Note: the PDK is modified. The flow below ran on ASAP7 with modified .lib files, in which the cells' delays, pin capacitances and power were randomly rescaled. The results are therefore not those of the original ASAP7. The other PDK files (.lef, .gds, wire RC) are unchanged.

## config.mk

```make
export PLATFORM = asap7
export DESIGN_NAME = pipelined_or_csg
export DESIGN_NICKNAME = d
export VERILOG_FILES = /design/src/rtl/pipelined_or_csg.sv
export SDC_FILE = /design/constraint.sdc
export NUM_CORES = 1
export LEC_CHECK = 0
export BUFFER_PORTS_ARGS = -buffer_cell BUFx2_ASAP7_75t_R
export CAP_MARGIN = 10
export CORE_UTILIZATION = 33
export CORNER = TC
export CTS_CLUSTER_DIAMETER = 15
export DETAILED_ROUTE_END_ITERATION = 7
export GPL_ROUTABILITY_DRIVEN = 0
export GPL_TIMING_DRIVEN = 1
export PLACE_DENSITY = 0.74
export RECOVER_POWER = 50
export SLEW_MARGIN = 15
export SYNTH_ARGS = -nofsm -noshare
export SYNTH_HDL_FRONTEND = slang
export SYNTH_SLANG_ARGS = --single-unit
export TC_NLDM_LIB_FILES = /design/modified/asap7sc7p5t_AO_RVT_TT_nldm_211120.lib /design/modified/asap7sc7p5t_INVBUF_RVT_TT_nldm_220122.lib /design/modified/asap7sc7p5t_OA_RVT_TT_nldm_211120.lib /design/modified/asap7sc7p5t_SIMPLE_RVT_TT_nldm_211120.lib /design/modified/asap7sc7p5t_SEQ_RVT_TT_nldm_220123.lib
```

## constraint.sdc

```tcl
# times in ps, capacitances in fF
create_clock -name clk -period 560 [get_ports clk]
set_clock_uncertainty 5 [all_clocks]
set_input_delay 28 -clock clk [delete_from_list [all_inputs] [get_ports clk]]
set_output_delay 28 -clock clk [all_outputs]
set_load 0.5 [all_outputs]
```

## src/rtl/pipelined_or_csg.sv

```systemverilog
// rtl/pipelined_or_csg.sv - two-stage registered OR-merge of per-block iteration values
// Stage 1 forms per-group partial ORs and a valid popcount; stage 2 folds the groups into out.
module pipelined_or_csg #(
    parameter int MAX_NO_OF_PROGRAM_BLOCKS = 12,
    parameter int ITERATION_VARIABLE_WIDTH = 16,
    parameter int REDUCE_MODE              = 0,
    parameter int HOLD_LAST                = 1,
    parameter int GROUP_SIZE               = 4
) (
    input  logic                                                     clk,
    input  logic                                                     rst_n,
    input  logic [MAX_NO_OF_PROGRAM_BLOCKS*ITERATION_VARIABLE_WIDTH-1:0] in,
    input  logic [MAX_NO_OF_PROGRAM_BLOCKS-1:0]                      in_valid,
    input  logic                                                     en,
    input  logic                                                     clr_err,
    output logic [ITERATION_VARIABLE_WIDTH-1:0]                      out,
    output logic                                                     out_valid,
    output logic [$clog2(MAX_NO_OF_PROGRAM_BLOCKS+1)-1:0]            active_count,
    output logic                                                     multi_src
);

    localparam int N  = MAX_NO_OF_PROGRAM_BLOCKS;
    localparam int W  = ITERATION_VARIABLE_WIDTH;
    localparam int CW = $clog2(N + 1);
    localparam int NG = (N + GROUP_SIZE - 1) / GROUP_SIZE;

    logic [N-1:0]  w_mask;
    logic [W-1:0]  w_part [NG];
    logic [CW-1:0] w_cnt;
    logic [W-1:0]  w_merge;

    logic [W-1:0]  r_part [NG];
    logic          r_s1_valid;
    logic [CW-1:0] r_s1_cnt;
    logic [W-1:0]  r_out;
    logic          r_out_valid;
    logic [CW-1:0] r_active_count;
    logic          r_multi_src;

    // In merge-all mode every lane contributes data; in_valid only drives valid/count.
    assign w_mask = (REDUCE_MODE == 1) ? in_valid : {N{1'b1}};

    always_comb begin
        w_part = '{default: '0};
        w_cnt  = '0;
        for (int i = 0; i < N; i++) begin
            w_part[i / GROUP_SIZE] = w_part[i / GROUP_SIZE] | (in[i*W +: W] & {W{w_mask[i]}});
            w_cnt = w_cnt + CW'(in_valid[i]);
        end
    end

    always_comb begin
        w_merge = '0;
        for (int g = 0; g < NG; g++) begin
            w_merge = w_merge | r_part[g];
        end
    end

    always_ff @(posedge clk) begin
        if (!rst_n) begin
            for (int g = 0; g < NG; g++) begin
                r_part[g] <= '0;
            end
            r_s1_valid     <= 1'b0;
            r_s1_cnt       <= '0;
            r_out          <= '0;
            r_out_valid    <= 1'b0;
            r_active_count <= '0;
            r_multi_src    <= 1'b0;
        end else begin
            if (en) begin
                r_part         <= w_part;
                r_s1_valid     <= |in_valid;
                r_s1_cnt       <= w_cnt;
                r_out_valid    <= r_s1_valid;
                r_active_count <= r_s1_cnt;
                if (r_s1_valid) begin
                    r_out <= w_merge;
                end else if (HOLD_LAST == 0) begin
                    r_out <= '0;
                end
            end
            // Detection is aligned with the sample entering stage 2; a fresh set beats a clear.
            if (en && (REDUCE_MODE == 1) && (r_s1_cnt > CW'(1))) begin
                r_multi_src <= 1'b1;
            end else if (clr_err) begin
                r_multi_src <= 1'b0;
            end
        end
    end

    assign out          = r_out;
    assign out_valid    = r_out_valid;
    assign active_count = r_active_count;
    assign multi_src    = r_multi_src;

endmodule

```

## asap7_excerpts/config.mk

```make
# Some lines of asap7/config.mk
# The design's config.mk overrides what is set with ?=.
export DONT_USE_CELLS          = *x1p*_ASAP7* *xp*_ASAP7*
export DONT_USE_CELLS          += SDF* ICG*
export IO_PLACER_H             ?= M4
export IO_PLACER_V             ?= M5
export MIN_ROUTING_LAYER       ?= M2
export MIN_CLK_ROUTING_LAYER   ?= M4
export MAX_ROUTING_LAYER       ?= M7
```

## asap7_excerpts/tech.lef

```lef
# Some lines of asap7/lef/asap7_tech_1x_201209.lef
LAYER M2
  TYPE ROUTING ;
  DIRECTION HORIZONTAL ;
  WIDTH 0.018 ;
  PITCH 0.045 0.036 ;
END M2
LAYER M3
  TYPE ROUTING ;
  DIRECTION VERTICAL ;
  PITCH 0.036 ;
  WIDTH 0.018 ;
END M3
LAYER M4
  TYPE ROUTING ;
  DIRECTION HORIZONTAL ;
  PITCH 0.048 ;
  WIDTH 0.024 ;
END M4
LAYER M5
  TYPE ROUTING ;
  DIRECTION VERTICAL ;
  PITCH 0.048 ;
  WIDTH 0.024 ;
END M5
LAYER M6
  TYPE ROUTING ;
  DIRECTION HORIZONTAL ;
  PITCH 0.064 ;
  WIDTH 0.032 ;
END M6
LAYER M7
  TYPE ROUTING ;
  DIRECTION VERTICAL ;
  PITCH 0.064 ;
  WIDTH 0.032 ;
  TYPE ROUTING ;
  DIRECTION VERTICAL ;
END M7
# Some lines of asap7/lef/asap7sc7p5t_28_R_1x_220121a.lef
SITE asap7sc7p5t
  CLASS CORE ;
  SIZE 0.054 BY 0.270 ;
END asap7sc7p5t
```

## asap7_excerpts/setRC.tcl

```tcl
# Some lines of asap7/setRC.tcl
# Resistance in kohm and capacitance in fF, per um of wire. Final timing uses extracted values instead.
set_layer_rc -layer M2 -resistance 4.62311E-02 -capacitance 1.84542E-01
set_layer_rc -layer M3 -resistance 3.63251E-02 -capacitance 1.53955E-01
set_layer_rc -layer M4 -resistance 2.03083E-02 -capacitance 1.89434E-01
set_layer_rc -layer M5 -resistance 1.93005E-02 -capacitance 1.71593E-01
set_layer_rc -layer M6 -resistance 1.18619E-02 -capacitance 1.76146E-01
set_layer_rc -layer M7 -resistance 1.25311E-02 -capacitance 1.47030E-01
set_wire_rc -signal -resistance 3.23151E-02 -capacitance 1.73323E-01
set_wire_rc -clock -resistance 5.13971E-02 -capacitance 1.44549E-01
```

## asap7_excerpts/modified/cells.lib

```liberty
/* modified .lib: these are not the original PDK's values */
/* Excerpt of the modified library that the flow read. It holds, for a selection of cell families,
   the type with the most total area after synthesis (run 1). It also covers part of the worst setup
   path after layout (run 1). Delay tables are given for some arcs of that path, cut to the rows and
   columns near its slews and loads. Of an arc's conditions, only those that set its delay on the
   path are kept. The other tables are samples, cut to their first index points. All files have the
   units and conditions of the first. Other cells, attributes and tables are omitted. */
/* /design/modified/asap7sc7p5t_AO_RVT_TT_nldm_211120.lib (modified) */
library (asap7sc7p5t_AO_RVT_TT_nldm_211120) {
  delay_model : table_lookup;
  capacitive_load_unit (1,ff);
  leakage_power_unit : "1pW";
  time_unit : "1ps";
  voltage_unit : "1V";
  nom_voltage : 0.7;
  lu_table_template (delay_template_7x7_x1) {
    variable_1 : input_net_transition;
    variable_2 : total_output_net_capacitance;
  }
  cell (AOI211x1_ASAP7_75t_R) {
    area : 0.17496;
    leakage_power () {
      value : 120.424;
    }
    pin (Y) {
      direction : output;
      function : "(!A1 * !B * !C) + (!A2 * !B * !C)";
      timing () {
        related_pin : "A1";
        timing_sense : negative_unate;
        timing_type : combinational;
        cell_rise (delay_template_7x7_x1) {
          index_1 ("5, 10");
          index_2 ("0.72, 1.44");
          values ( \
            "14.3479, 18.8799", \
            "15.7551, 20.2994" \
          );
        }
      }
    }
    pin (A1) {
      direction : input;
      capacitance : 0.796711;
    }
    pin (A2) {
      direction : input;
      capacitance : 0.877906;
    }
    pin (B) {
      direction : input;
      capacitance : 0.854252;
    }
    pin (C) {
      direction : input;
      capacitance : 0.935264;
    }
  }
}
/* /design/modified/asap7sc7p5t_INVBUF_RVT_TT_nldm_220122.lib (modified) */
library (asap7sc7p5t_INVBUF_RVT_TT_nldm_211120) {
  lu_table_template (delay_template_7x7_x1) {
    variable_1 : input_net_transition;
    variable_2 : total_output_net_capacitance;
  }
  cell (BUFx2_ASAP7_75t_R) {
    area : 0.0729;
    leakage_power () {
      value : 155.526;
    }
    pin (Y) {
      direction : output;
      function : "A";
      timing () {
        related_pin : "A";
        timing_sense : positive_unate;
        timing_type : combinational;
        cell_rise (delay_template_7x7_x1) {
          index_1 ("5, 10");
          index_2 ("11.52, 23.04, 46.08");
          values ( \
            "46.1227, 73.7772, 128.957", \
            "48.265, 75.889, 131.076" \
          );
        }
        cell_fall (delay_template_7x7_x1) {
          index_1 ("5, 10, 20, 40, 80");
          index_2 ("1.44, 2.88, 5.76");
          values ( \
            "22.3475, 26.0364, 32.4044", \
            "24.3867, 28.1019, 34.4706", \
            "28.8395, 32.4511, 38.7388", \
            "36.6283, 40.4401, 46.8339", \
            "47.3722, 51.4791, 58.202" \
          );
        }
      }
    }
    pin (A) {
      direction : input;
      capacitance : 0.55565;
    }
  }
  cell (INVx1_ASAP7_75t_R) {
    area : 0.04374;
    leakage_power () {
      value : 58.8326;
    }
    pin (Y) {
      direction : output;
      function : "!A";
      timing () {
        related_pin : "A";
        timing_sense : negative_unate;
        timing_type : combinational;
        cell_fall (delay_template_7x7_x1) {
          index_1 ("80, 160, 320");
          index_2 ("11.52, 23.04, 46.08");
          values ( \
            "75.5202, 116.725, 199.261", \
            "102.263, 149.285, 231.886", \
            "138.393, 202.495, 297.144" \
          );
        }
      }
    }
    pin (A) {
      direction : input;
      capacitance : 0.694319;
    }
  }
}
/* /design/modified/asap7sc7p5t_OA_RVT_TT_nldm_211120.lib (modified) */
library (asap7sc7p5t_OA_RVT_TT_nldm_211120) {
  lu_table_template (delay_template_7x7_x1) {
    variable_1 : input_net_transition;
    variable_2 : total_output_net_capacitance;
  }
  power_lut_template (power_template_7x7_x1) {
    variable_1 : input_transition_time;
    variable_2 : total_output_net_capacitance;
  }
  cell (OA211x2_ASAP7_75t_R) {
    area : 0.11664;
    leakage_power () {
      value : 128.341;
    }
    pin (Y) {
      direction : output;
      function : "(A1 * B * C) + (A2 * B * C)";
      timing () {
        related_pin : "C";
        timing_sense : positive_unate;
        timing_type : combinational;
        when : "(A1 * A2 * B)";
        cell_fall (delay_template_7x7_x1) {
          index_1 ("5, 10");
          index_2 ("1.44, 2.88, 5.76");
          values ( \
            "27.0142, 29.9743, 34.6865", \
            "28.213, 31.1903, 35.8915" \
          );
        }
      }
      internal_power () {
        related_pin : "C";
        when : "(!A1 * A2 * B)";
        rise_power (power_template_7x7_x1) {
          index_1 ("5, 10, 20");
          index_2 ("1.44, 2.88");
          values ( \
            "0.198872, 0.205404", \
            "0.196789, 0.203468", \
            "0.195305, 0.201472" \
          );
        }
      }
    }
    pin (A1) {
      direction : input;
      capacitance : 0.571068;
    }
    pin (A2) {
      direction : input;
      capacitance : 0.604782;
    }
    pin (B) {
      direction : input;
      capacitance : 0.46076;
    }
    pin (C) {
      direction : input;
      capacitance : 0.473211;
    }
  }
}
/* /design/modified/asap7sc7p5t_SIMPLE_RVT_TT_nldm_211120.lib (modified) */
library (asap7sc7p5t_SIMPLE_RVT_TT_nldm_211120) {
  lu_table_template (delay_template_7x7_x1) {
    variable_1 : input_net_transition;
    variable_2 : total_output_net_capacitance;
  }
  power_lut_template (power_template_7x7_x1) {
    variable_1 : input_transition_time;
    variable_2 : total_output_net_capacitance;
  }
  cell (AND4x1_ASAP7_75t_R) {
    area : 0.10206;
    leakage_power () {
      value : 78.3086;
    }
    pin (Y) {
      direction : output;
      function : "(A * B * C * D)";
      timing () {
        related_pin : "A";
        timing_sense : positive_unate;
        timing_type : combinational;
        cell_rise (delay_template_7x7_x1) {
          index_1 ("5, 10, 20");
          index_2 ("0.72, 1.44");
          values ( \
            "28.0012, 32.387", \
            "29.2013, 33.6247", \
            "31.9797, 36.3609" \
          );
        }
      }
    }
    pin (A) {
      direction : input;
      capacitance : 0.689759;
    }
    pin (B) {
      direction : input;
      capacitance : 0.640924;
    }
    pin (C) {
      direction : input;
      capacitance : 0.637193;
    }
    pin (D) {
      direction : input;
      capacitance : 0.658624;
    }
  }
  cell (FAx1_ASAP7_75t_R) {
    area : 0.20412;
    leakage_power () {
      value : 188.848;
    }
    pin (CON) {
      direction : output;
      function : "(!A * !B) + (!A * !CI) + (!B * !CI)";
      timing () {
        related_pin : "A";
        timing_sense : negative_unate;
        timing_type : combinational;
        cell_rise (delay_template_7x7_x1) {
          index_1 ("5, 10, 20");
          index_2 ("0.72, 1.44");
          values ( \
            "15.3491, 19.8518", \
            "16.6277, 21.1733", \
            "18.9154, 23.4553" \
          );
        }
      }
    }
    pin (SN) {
      direction : output;
      function : "(A * B * !CI) + (A * !B * CI) + (!A * B * CI) + (!A * !B * !CI)";
    }
    pin (A) {
      direction : input;
      capacitance : 1.71734;
    }
    pin (B) {
      direction : input;
      capacitance : 1.87691;
    }
    pin (CI) {
      direction : input;
      capacitance : 1.40479;
    }
  }
  cell (NAND2x1_ASAP7_75t_R) {
    area : 0.08748;
    leakage_power () {
      value : 114.044;
    }
    pin (Y) {
      direction : output;
      function : "(!A) + (!B)";
      timing () {
        related_pin : "A";
        timing_sense : negative_unate;
        timing_type : combinational;
        cell_rise (delay_template_7x7_x1) {
          index_1 ("5, 10");
          index_2 ("0.72, 1.44");
          values ( \
            "11.9337, 15.3425", \
            "13.9064, 17.4271" \
          );
        }
      }
    }
    pin (A) {
      direction : input;
      capacitance : 1.35655;
    }
    pin (B) {
      direction : input;
      capacitance : 1.35675;
    }
  }
  cell (NOR2x1_ASAP7_75t_R) {
    area : 0.08748;
    leakage_power () {
      value : 117.35;
    }
    pin (Y) {
      direction : output;
      function : "(!A * !B)";
      timing () {
        related_pin : "A";
        timing_sense : negative_unate;
        timing_type : combinational;
        cell_rise (delay_template_7x7_x1) {
          index_1 ("5, 10, 20");
          index_2 ("0.72, 1.44, 2.88");
          values ( \
            "7.59685, 9.89336, 14.4175", \
            "8.8276, 11.1422, 15.6899", \
            "10.7817, 13.3573, 17.9294" \
          );
        }
      }
    }
    pin (A) {
      direction : input;
      capacitance : 1.34182;
    }
    pin (B) {
      direction : input;
      capacitance : 1.36302;
    }
  }
  cell (OR5x1_ASAP7_75t_R) {
    area : 0.11664;
    leakage_power () {
      value : 102.173;
    }
    pin (Y) {
      direction : output;
      function : "(A) + (B) + (C) + (D) + (E)";
      timing () {
        related_pin : "A";
        timing_sense : positive_unate;
        timing_type : combinational;
        cell_fall (delay_template_7x7_x1) {
          index_1 ("160, 320");
          index_2 ("0.72, 1.44, 2.88");
          values ( \
            "65.3764, 69.8816, 77.0692", \
            "83.6692, 88.5615, 96.0059" \
          );
        }
      }
      internal_power () {
        related_pin : "E";
        rise_power (power_template_7x7_x1) {
          index_1 ("5, 10, 20");
          index_2 ("0.72, 1.44, 2.88");
          values ( \
            "0.152541, 0.158579, 0.165106", \
            "0.149671, 0.155464, 0.162021", \
            "0.143525, 0.147738, 0.151674" \
          );
        }
      }
    }
    pin (A) {
      direction : input;
      capacitance : 0.552827;
    }
    pin (B) {
      direction : input;
      capacitance : 0.502544;
    }
    pin (C) {
      direction : input;
      capacitance : 0.500766;
    }
    pin (D) {
      direction : input;
      capacitance : 0.501441;
    }
    pin (E) {
      direction : input;
      capacitance : 0.54136;
    }
  }
  cell (TIELOx1_ASAP7_75t_R) {
    area : 0.04374;
    leakage_power () {
      value : 1.90393;
    }
    pin (L) {
      direction : output;
      function : "0";
    }
  }
  cell (XNOR2x2_ASAP7_75t_R) {
    area : 0.16038;
    leakage_power () {
      value : 335.883;
    }
    pin (Y) {
      direction : output;
      function : "(A * B) + (!A * !B)";
      timing () {
        related_pin : "A";
        timing_sense : positive_unate;
        timing_type : combinational;
        when : "B";
        cell_rise (delay_template_7x7_x1) {
          index_1 ("5, 10, 20");
          index_2 ("1.44, 2.88, 5.76");
          values ( \
            "16.3112, 19.0639, 23.7913", \
            "17.1712, 19.9236, 24.6519", \
            "18.8458, 21.589, 26.2997" \
          );
        }
      }
    }
    pin (A) {
      direction : input;
      capacitance : 0.953202;
    }
    pin (B) {
      direction : input;
      capacitance : 0.921541;
    }
  }
}
/* /design/modified/asap7sc7p5t_SEQ_RVT_TT_nldm_220123.lib (modified) */
library (asap7sc7p5t_SEQ_RVT_TT_nldm_220123) {
  lu_table_template (delay_template_7x7) {
    variable_1 : input_net_transition;
    variable_2 : total_output_net_capacitance;
  }
  power_lut_template (passive_power_template_7x1) {
    variable_1 : input_transition_time;
  }
  cell (DFFHQNx1_ASAP7_75t_R) {
    area : 0.2916;
    leakage_power () {
      value : 326.227;
    }
    pin (QN) {
      direction : output;
      function : "IQN";
      timing () {
        related_pin : "CLK";
        timing_sense : non_unate;
        timing_type : rising_edge;
        cell_rise (delay_template_7x7) {
          index_1 ("5, 10");
          index_2 ("0.72, 1.44");
          values ( \
            "62.8267, 69.3564", \
            "65.1391, 71.6762" \
          );
        }
      }
    }
    pin (CLK) {
      direction : input;
      capacitance : 0.626652;
      internal_power () {
        when : "(!D * !QN)";
        fall_power (passive_power_template_7x1) {
          index_1 ("5, 10");
          values ( \
            "0.877971, 0.87272" \
          );
        }
      }
    }
    pin (D) {
      direction : input;
      capacitance : 0.737645;
    }
    ff (IQN,IQNN) {
      clocked_on : "CLK";
      next_state : "!D";
    }
  }
}
```

Results with the modified .lib:
### Cells and area after synthesis (run 1), for the excerpt's cell types

Cells by type
* DFFHQNx1: number 74, total area 21.578 um^2
* OA211x2: number 56, total area 6.532 um^2
* OR5x1: number 48, total area 5.599 um^2
* INVx1: number 82, total area 3.587 um^2
* AOI211x1: number 17, total area 2.974 um^2
* AND4x1: number 16, total area 1.633 um^2
* FAx1: number 7, total area 1.429 um^2
* BUFx2: number 18, total area 1.312 um^2
* NAND2x1: number 6, total area 0.525 um^2
* XNOR2x2: number 2, total area 0.321 um^2
* NOR2x1: number 2, total area 0.175 um^2
* TIELOx1: number 1, total area 0.044 um^2
* types not in the excerpt (15): number 24, total area 2.566 um^2
* all cells: number 353, total area 48.274 um^2

### Cell delays on the worst setup path of the routed design (run 1)

With extracted wires. A load is pins plus wire; the timer also models wire resistance, so a delay can differ from the table's value at that load.

* kind: input -> register
* input arrival: 28.0 ps

Arcs
* BUFx2: pins A -> Y, edges rise -> rise, wire delay to the input 0.0 ps, input transition 0.1 ps, load capacitance 27.78 fF, arc delay 77.1 ps, output arrival 105.2 ps
* INVx1: pins A -> Y, edges rise -> fall, wire delay to the input 14.6 ps, input transition 169.5 ps, load capacitance 39.89 fF, arc delay 209.1 ps, output arrival 328.9 ps
* OR5x1: pins A -> Y, edges fall -> fall, wire delay to the input 5.8 ps, input transition 338.1 ps, load capacitance 0.61 fF, arc delay 85.0 ps, output arrival 419.6 ps
* BUFx2: pins A -> Y, edges fall -> fall, wire delay to the input 0.0 ps, input transition 20.8 ps, load capacitance 0.66 fF, arc delay 27.2 ps, output arrival 446.9 ps
* BUFx2: pins A -> Y, edges fall -> fall, wire delay to the input 0.1 ps, input transition 8.7 ps, load capacitance 0.68 fF, arc delay 21.9 ps, output arrival 468.8 ps
* OA211x2: pins C -> Y, edges fall -> fall, wire delay to the input 0.1 ps, input transition 8.5 ps, load capacitance 0.82 fF, arc delay 26.6 ps, output arrival 495.4 ps

* arrival: 495.5 ps
* data required time: 636.6 ps
* setup slack: 141.2 ps

Results with the modified .lib:
==> results of run 1 <==
==> stage by stage <==
stage          worst slack, ps  cells  area [um2]  utilization [%]  power [W]
4_1_cts                    198    761        75.7             52.9   0.000524
5_1_grt                    122    767        76.1             53.2   0.000536
6_report                   141    767        76.1             53.2   0.000523
2_1_floorplan              155    353        48.3                -   0.000338
3_5_place_dp              99.9    647        65.7             45.9   0.000369
3_3_place_gp               116    647        65.7             45.9   0.000367
==> sequential cells by signal (all words and copies together), names as in the netlist <==
name / count
r_part: 48
out_valid: 1
out: 16
active_count: 4
r_s1_valid: 1
r_s1_cnt: 4
==> cells in the final DEF (no fill, tap or decap) <==
cell type,Yosys,routed
AND2x2,1,2
AND3x1,1,1
AND4x1,16,16
AO21x1,3,3
AOI211x1,17,17
AOI21x1,2,2
BUFx2,18,332
BUFx24,0,3
BUFx4,0,9
CKINVDCx6p67,0,1
DFFHQNx1,74,74
FAx1,7,7
INVx1,82,83
INVx2,3,2
INVx6,0,3
NAND2x1,6,6
NAND2x2,1,1
NOR2x1,2,2
OA211x2,56,56
OA21x2,1,1
OA31x2,1,1
OAI21x1,1,1
OR3x1,1,1
OR4x1,4,4
OR5x1,48,48
TIELOx1,1,1
XNOR2x2,2,2
==> power groups by stage <==
stage | Combinational [W] | Clock (W) | Sequential [W]
finish | 0.0000998 | 0.000156 | 0.000267
global route | 0.000105 | 0.000163 | 0.000268
CTS | 0.0000987 | 0.000158 | 0.000267
detailed placement | 0.0000918 | 0 | 0.000277
global placement | 0.0000898 | 0 | 0.000277
floorplan | 0.0000621 | 0 | 0.000276
==> Yosys cell counts <==
master / instances
AND2x2: 1
AND2x4: 1
AND3x1: 1
AND4x1: 16
AO21x1: 3
AOI211x1: 17
AOI21x1: 2
BUFx2: 18
BUFx3: 1
BUFx4f: 1
BUFx6f: 2
DFFHQNx1: 74
FAx1: 7
INVx1: 82
INVx2: 3
NAND2x1: 6
NAND2x2: 1
NOR2x1: 2
OA211x2: 56
OA21x2: 1
OA31x2: 1
OAI21x1: 1
OR3x1: 1
OR4x1: 4
OR5x1: 48
TIELOx1: 1
XNOR2x2: 2
==> worst max-delay path: cells and delay by family <==
| kind | cells | cell delay, ps |
|---|---|---|
| compound gates | 1 | 27 |
| buf+inv | 4 | 335 |
| simple gates | 1 | 85 |
==> cell type report <==
| cell class | instances | share of cell area, % |
|---|---|---|
| Tap cell | 88 | 3.37 |
| Clock inverter | 4 | 0.920 |
| Multi-Input combinational cell | 171 | 27.6 |
| Clock buffer | 12 | 2.93 |
| Timing Repair Buffer | 332 | 31.8 |
| Inverter | 85 | 4.92 |
| Sequential cell | 74 | 28.4 |
| Tie cell | 1 | 0.0575 |
==> layer usage <==
layer / GRT usage [%] / share of wire, % / vias up
M4: 3.95 / 12 / 130
M2: 16.5 / 33 / 2348
M1: - / - / 1922
M6: 0 / 0 / 0
M7: 0 / 0 / -
M3: 16.9 / 44 / 367
M5: 6.17 / 11 / 2
==> what timing repair did <==
| action | CTS | global route |
|---|---|---|
| setup buffers | 0 | 0 |
| hold buffers | 98 | 6 |
| endpoints found under the hold margin | 52 | 3 |
==> worst max-delay path by stage <==
| stage | start | endpoint | slack (ps) | cells after the start |
|---|---|---|---|---|
| 3_3_place_gp | in_valid[7] | r_s1_cnt[2]$_SDFFE_PN0P_ | 116 | 14 |
| 2_1_floorplan | in_valid[7] | r_s1_cnt[2]$_SDFFE_PN0P_ | 155 | 13 |
| 6_report | en | r_part[7]$_SDFFE_PN0P_ | 141 | 6 |
| 5_1_grt | en | r_part[7]$_SDFFE_PN0P_ | 122 | 6 |
| 4_1_cts | in_valid[7] | r_s1_cnt[2]$_SDFFE_PN0P_ | 198 | 14 |
| 3_5_place_dp | in_valid[7] | r_s1_cnt[2]$_SDFFE_PN0P_ | 100 | 14 |
==> cells by family (layout without fill, tap and decap cells) <==
| logic type | count (synthesis) | after routing | synth area share (%) |
|---|---|---|---|
| buffers and inverters | 107 | 433 | 11.5 |
| AOI/OAI and AO/OA | 81 | 81 | 21.6 |
| and+or+nand+nor | 81 | 81 | 18.4 |
| DFF | 74 | 74 | 44.7 |
| adders and majority gates | 7 | 7 | 2.96 |
| xor gates and xnor gates | 2 | 2 | 0.664 |
| other | 1 | 1 | 0.0906 |
==> impl_metrics.ini, run 1 <==
[run_status]
outcome = finished with violations
violations = slew limit

[worst_hold_path]
hold_path_depth = 4
min_path_type = primary input to flop
holdPathEnd = r_part[1]$_SDFFE_PN0P_
min-delay-start = in[145]

[power]
seqPwrFrac_pct = 51.1
p_switching_w = 0.000128
power_density_nw_per_um2 = 6870
p_int_w = 0.000395
vdd.ir_drop.worst_mv = 1.75
swShare_pct = 24.5
power_frac_clock_pct = 29.8
pwr-share-comb_pct = 19.1
leakagePower_nw = 76.0

[drt]
drtIter0Drc = 71
ant_nets = 0
wl_m3_um = 628
wl_m4_um = 174
m2_length_um = 471
wl_per_cell_um = 1.86
vias_per_cell = 6.22
drc = 0
wl_mm = 1.43
vias = 4769
drt-pass1-iter-count = 4

[clocking]
cts_tree = built
clock_latency_ps = 83
cts_max_level = 3
clock_sinks = 74
cts_root_buf = BUFx4
cts_buffers = 9
clkTransAtPathRegs_ps = 38
clockBufferDepth = 2
cts_resized = 0

[cells_and_area]
regArea_um2 = 21.6
areaGrowthSynthToFinish_pct = 57.6
nNetsFinal = 889
fillers = 665
drive_gt1_share_pct = 60.8
n_antenna_cell = 0
multiInputGateArea_um2 = 21.0

[floorplan]
die_w_um = 14.1
io_pins = 230
num_rows = 44
design.die.area_um2 = 199
placeableCoreArea_um2 = 143
initial_utilization_pct = 33.7
die_height_um = 14.1

[sta]
rsz0062_at_grt = no
finalSetupViolCount = 0
fin_crit_sh_pct = 74.8
totalNegativeSetupSlack_ps = 0
slew_violations = 55
fin_crit_ps = 419
relSlewSlack_pct = -31.4
fmax_mhz = 2390
whs_ps = 6.85
tightest_slew_ps = 420
hold_viol_final = 0

[worst_setup_path]
cp.required_ps = 637
cp_max_fo = 54
cp-end-kind = flop
r2r_end = out[5]$_SDFFE_PN0P_
reg2reg_depth = 4
crit_arrival_ps = 495
rrSetupSlack_ps = 317
crit_type = primary input to flop
path_cells = BUFx2 -> INVx1 -> OR5x1 -> BUFx2 -> BUFx2 -> OA211x2
slowest_delay_ps = 209
cpMostUsedCell = BUFx2
cp_slowest_cell = INVx1
start_kind = primary input
r2r_start = r_s1_valid$_SDFFE_PN0P_

[global_route]
grtUsageTotal_pct = 8.82
overflow = 0
grt_pass1_vias = 5060
grt_max_degree = 58
grt_pass1_wl_mm = 2.23

[placement]
port_buffers = 227
place_hpwl_mm = 1.02

[synth]
yosys_warnings = 1
syn-instance-count = 353
synth_top_area_cell = DFFHQNx1
synth.area.top_cells = DFFHQNx1, OA211x2, OR5x1
yosysSeqAreaShare_pct = 44.7
ys_types = 27
syn_area_per_cell_um2 = 0.137
synth_top_area_share_pct = 44.7
ys_ff_latch = 74
syn-num-nets = 568
syn-cell-area_um2 = 48.3

[job]
cap_violations = 0
Power figures use the tool's default switching activity.
==> inputs of run 2 (changes only) <==
==> constraint.sdc (replaced) <==
# times in ps, capacitances in fF
create_clock -name clk -period 400 [get_ports clk]
set_clock_uncertainty 5 [all_clocks]
set_input_delay 20 -clock clk [delete_from_list [all_inputs] [get_ports clk]]
set_output_delay 20 -clock clk [all_outputs]
set_load 0.5 [all_outputs]
Results with the modified .lib:
==> impl_metrics.ini, run 2 (same netlist as run 1, synthesis figures left out) <==
[run_status]
outcome = finished with violations
violations = slew limit

[power]
vdd.ir_drop.worst_mv = 3.02
leakagePower_nw = 84.5
power_density_nw_per_um2 = 9070

[clocking]
cts_root_buf = BUFx4
cts_tree = built
clock_latency_ps = 82
cts_setup_buffers = 0
cts_max_level = 3
clock_sinks = 74
clockBufferDepth = 2
cts_buffers = 9
cts_resized = 0
hold_buffers = 134
clkTransAtPathRegs_ps = 32

[job]
cap_violations = 0

[sta]
tightest_slew_ps = 438
fin_crit_ps = 345
fin_crit_sh_pct = 86.2
hold_viol_final = 0
fmax_mhz = 2900
slew_violations = 55
finalWorstSetupSlack_ps = 55.0
finalSetupViolCount = 0
whs_ps = 5.82
relSlewSlack_pct = -36.7
rsz0062_at_grt = no

[drt]
drt-pass1-iter-count = 4
drtIter0Drc = 91
m2_length_um = 505
ant_nets = 0
drc = 0
wl_m4_um = 190
wl_per_cell_um = 1.80
vias = 5323
wl_m3_um = 715
wl_mm = 1.55
vias_per_cell = 6.18

[worst_setup_path]
start_kind = primary input
cp_max_fo = 2
rrSetupSlack_ps = 160
reg2reg_depth = 4
cp-end-kind = flop
cp.required_ps = 458
worst-path-buf-inv = 6
crit_type = primary input to flop
crit_family = adder cells
r2r_end = out[12]$_SDFFE_PN0P_
slowest_delay_ps = 46
crit_arrival_ps = 403
cp_slowest_cell = FAx1
path_cells = BUFx2 -> INVx1 -> FAx1 -> INVx1 -> FAx1 -> INVx1 -> FAx1 -> FAx1 -> INVx1 -> NAND2x1 -> FAx1 -> INVx1 -> AND3x1 -> OA31x2
r2r_start = r_s1_valid$_SDFFE_PN0P_

[floorplan]
placeableCoreArea_um2 = 143
num_rows = 44
io_pins = 230
die_w_um = 14.1
die_height_um = 14.1
design.die.area_um2 = 199
initial_utilization_pct = 33.7

[global_route]
grt_pass1_wl_mm = 2.26
grt_pass1_vias = 5263
grt_max_degree = 57
grtUsageTotal_pct = 8.90
overflow = 0

[worst_hold_path]
holdPathEnd = r_part[27]$_SDFFE_PN0P_
min_path_type = primary input to flop
hold_path_depth = 4
min-delay-start = in[91]

[cells_and_area]
fin_area_um2 = 83.0
largest_reg_flops = 48
regMostFlops = r_part
n_antenna_cell = 0
final_cell_mix = BUFx2, INVx1, DFFHQNx1
nNetsFinal = 985
drive_gt1_share_pct = 65.6
layout_commonest_cell = BUFx2
stdcell_count = 862
areaGrowthSynthToFinish_pct = 72.0

[placement]
port_buffers = 227
placed_area_um2 = 66.0
dp_cells = 651
place_hpwl_mm = 1.01
place_ws_ps = -42.4
## run 2: cell types whose count changed in the layout (fill, tap and decap cells not counted), sizes merged
| cell | before | now |
|---|---|---|
| INV | 88 | 86 |
| BUF | 344 | 442 |
| CKINVDC | 1 | 0 |
## run 2: metrics by stage
step / TNS, ps / utilization [%] / power [W]
after floorplan: 0 / - / 0.000474
after global routing: 0 / 58.1 / 0.000771
after global placement: -43.2 / 46.1 / 0.000516
after CTS: 0 / 54.9 / 0.000745
after detailed placement: -82.7 / 46.1 / 0.000519
final: 0 / 58.1 / 0.000753
## run 2: layout make-up
cell class                 instances  area, um2
clock buffer                      14       2.70
clock inverter                     1      0.117
fill                             649       60.0
inverter                          85       3.75
multi-input combinational        171       21.0
sequential                        74       21.6
tap                               88       2.57
tie                                1     0.0437
timing repair buffer             428       31.3
## run 2: worst max path at each step
stage | cells after the start | slack (ps) | startpoint | endpoint
detailed placement | 14 | -42 | in_valid[7] | r_s1_cnt[2]$_SDFFE_PN0P_
floorplan | 13 | 3 | in_valid[7] | r_s1_cnt[2]$_SDFFE_PN0P_
CTS | 14 | 53 | in_valid[7] | r_s1_cnt[2]$_SDFFE_PN0P_
finish | 14 | 55 | in_valid[7] | r_s1_cnt[2]$_SDFFE_PN0P_
global route | 14 | 38 | in_valid[7] | r_s1_cnt[2]$_SDFFE_PN0P_
global placement | 14 | -30 | in_valid[7] | r_s1_cnt[2]$_SDFFE_PN0P_
## run 2: routing by layer
metal  vias up  part of all wire [%]  track usage, %
M7           -                     0               0
M6           0                     0               0
M5           2                   9.1            5.45
M4         134                    12            4.17
M3         410                    46            17.7
M2        2664                    33            16.4
M1        2113                     -               -
## run 2: worst reg2reg max path, stage delays in order, from the launching register on
cell      delay (ps)
DFFHQNx1          79
INVx2             24
AND2x2            60
AND4x1            46
AOI211x1          15
## run 2: power breakdown
part           total, W  switching (W)  internal (W)
clock network  0.000219      0.0000950      0.000124
registers      0.000374      0.0000121      0.000362
logic          0.000160      0.0000664     0.0000933
total          0.000753       0.000173      0.000580
==> inputs of run 3 (changes only) <==
--- a/config.mk
+++ b/config.mk
@@ -15,6 +15,7 @@
 export GPL_TIMING_DRIVEN = 1
 export PLACE_DENSITY = 0.74
 export RECOVER_POWER = 50
+export REMOVE_ABC_BUFFERS = 1
 export SLEW_MARGIN = 15
 export SYNTH_ARGS = -nofsm -noshare
 export SYNTH_HDL_FRONTEND = slang
Results with the modified .lib:
==> impl_metrics.ini, run 3 (same netlist as run 1, synthesis figures left out) <==
[run_status]
outcome = finished with violations
violations = slew limit

[cells_and_area]
n_antenna_cell = 0
stdcell_count = 805
fin_util_pct = 54.7
regMostFlops = r_part
areaGrowthSynthToFinish_pct = 62.2
layout_commonest_cell = BUFx2
nNetsFinal = 927
drive_gt1_share_pct = 62.9
final_cell_mix = BUFx2, INVx1, DFFHQNx1
largest_reg_flops = 48

[sta]
finalWorstSetupSlack_ps = 47.4
finalSetupViolCount = 0
tightest_slew_ps = 421
fmax_mhz = 2840
hold_viol_final = 0
rsz0062_at_grt = no
whs_ps = 3.18
relSlewSlack_pct = -31.7
fin_crit_ps = 353
slew_violations = 55
fin_crit_sh_pct = 88.1
totalNegativeSetupSlack_ps = 0

[worst_hold_path]
min-delay-start = in[159]
hold_path_depth = 4
min_path_type = primary input to flop

[power]
leakagePower_nw = 79.0
power_density_nw_per_um2 = 8980
vdd.ir_drop.worst_mv = 2.25

[floorplan]
placeableCoreArea_um2 = 143
die_w_um = 14.1
io_pins = 230
die_height_um = 14.1
initial_utilization_pct = 33.7
design.die.area_um2 = 199
num_rows = 44

[drt]
drtIter0Drc = 79
vias = 4989
wl_mm = 1.42
drt-pass1-iter-count = 4
drc = 0
ant_nets = 0
wl_per_cell_um = 1.76
vias_per_cell = 6.20

[worst_setup_path]
cp_slowest_cell = FAx1
r2r_start = r_s1_valid$_SDFFE_PN0P_
start_kind = primary input
worst-path-buf-inv = 6
crit_arrival_ps = 411
reg2reg_depth = 4
crit_family = adder cells
crit_type = primary input to flop
cp_max_fo = 3
path_cells = BUFx2 -> INVx1 -> FAx1 -> INVx1 -> FAx1 -> INVx1 -> FAx1 -> FAx1 -> INVx1 -> NAND2x1 -> FAx1 -> INVx1 -> AND3x1 -> OA31x2
startpoint = in_valid[7]
slowest_delay_ps = 46
cp.depth = 14
cp.required_ps = 458
cp-end-kind = flop

[placement]
dp_cells = 649
place_hpwl_um = 944
port_buffers = 227
place_ws_ps = -45.5

[clocking]
clockBufferDepth = 2
clock_latency_ps = 81
cts_tree = built
clkTransAtPathRegs_ps = 31
cts_max_level = 3
cts_buffers = 9
clock_sinks = 74
cts_root_buf = BUFx4
cts_resized = 0

[global_route]
grtUsageTotal_pct = 8.39
grt_pass1_wl_mm = 2.15
overflow = 0
grt_max_degree = 65
grt_pass1_vias = 5048

[job]
cap_violations = 0
-- run 3: cell count changes in the layout (fill, tap and decap cells not counted) --
cell    delta
BUFx12     +3
BUFx2     -56
BUFx6f     +1
INVx6      -1
INVx3      +1
BUFx3      -2
BUFx24     -3
-- run 3: tightest hold or removal path, cell delays in order --
cell     delay (ps)
BUFx2            16
OR5x1            17
BUFx2            20
OA211x2          17
-- run 3: through the flow --
step / instance area [um2] / total power (W)
after floorplan: 46.5 / 0.000466
after global placement: 65.9 / 0.000515
after detailed placement: 65.9 / 0.000518
after CTS: 75.7 / 0.000700
after global routing: 78.3 / 0.000720
final: 78.3 / 0.000703
-- run 3: what timing repair did --
action / 4_1_cts / 5_1_grt
hold buffers: 104 / 36
endpoints found under the hold margin: 52 / 24
setup buffers: 0 / 0
-- run 3: worst paths after layout --
| path | endpoint | slack (ps) |
|---|---|---|
| hold reg to reg | out[9]$_SDFFE_PN0P_ | 71 |
| hold / removal | r_part[15]$_SDFFE_PN0P_ | 3 |
| setup / recovery | r_s1_cnt[2]$_SDFFE_PN0P_ | 47 |
| setup reg to reg | out[6]$_SDFFE_PN0P_ | 160 |
-- run 3: cell type report --
class	instances	area [um2]
Clock buffer	15	2.17
Clock inverter	1	0.0729
Fill cell	663	64.8
Inverter	85	3.75
Multi-Input combinational cell	171	21.0
Sequential cell	74	21.6
Tap cell	88	2.57
Tie cell	1	0.0437
Timing Repair Buffer	370	27.1
-- run 3: per-layer routing --
| metal | track usage, % | routed length (um) |
|---|---|---|
| M7 | 0 | 0 |
| M6 | 0 | 0 |
| M5 | 5.05 | 142 |
| M4 | 4.33 | 185 |
| M3 | 15.3 | 610 |
| M2 | 16.8 | 479 |
-- run 3: report_power, final --
group / leakage [nW] / internal (W) / switching (W)
Sequential: 23.9 / 0.000362 / 0.0000119
Combinational: 51.6 / 0.0000836 / 0.0000619
Clock: 3.47 / 0.0000938 / 0.0000890
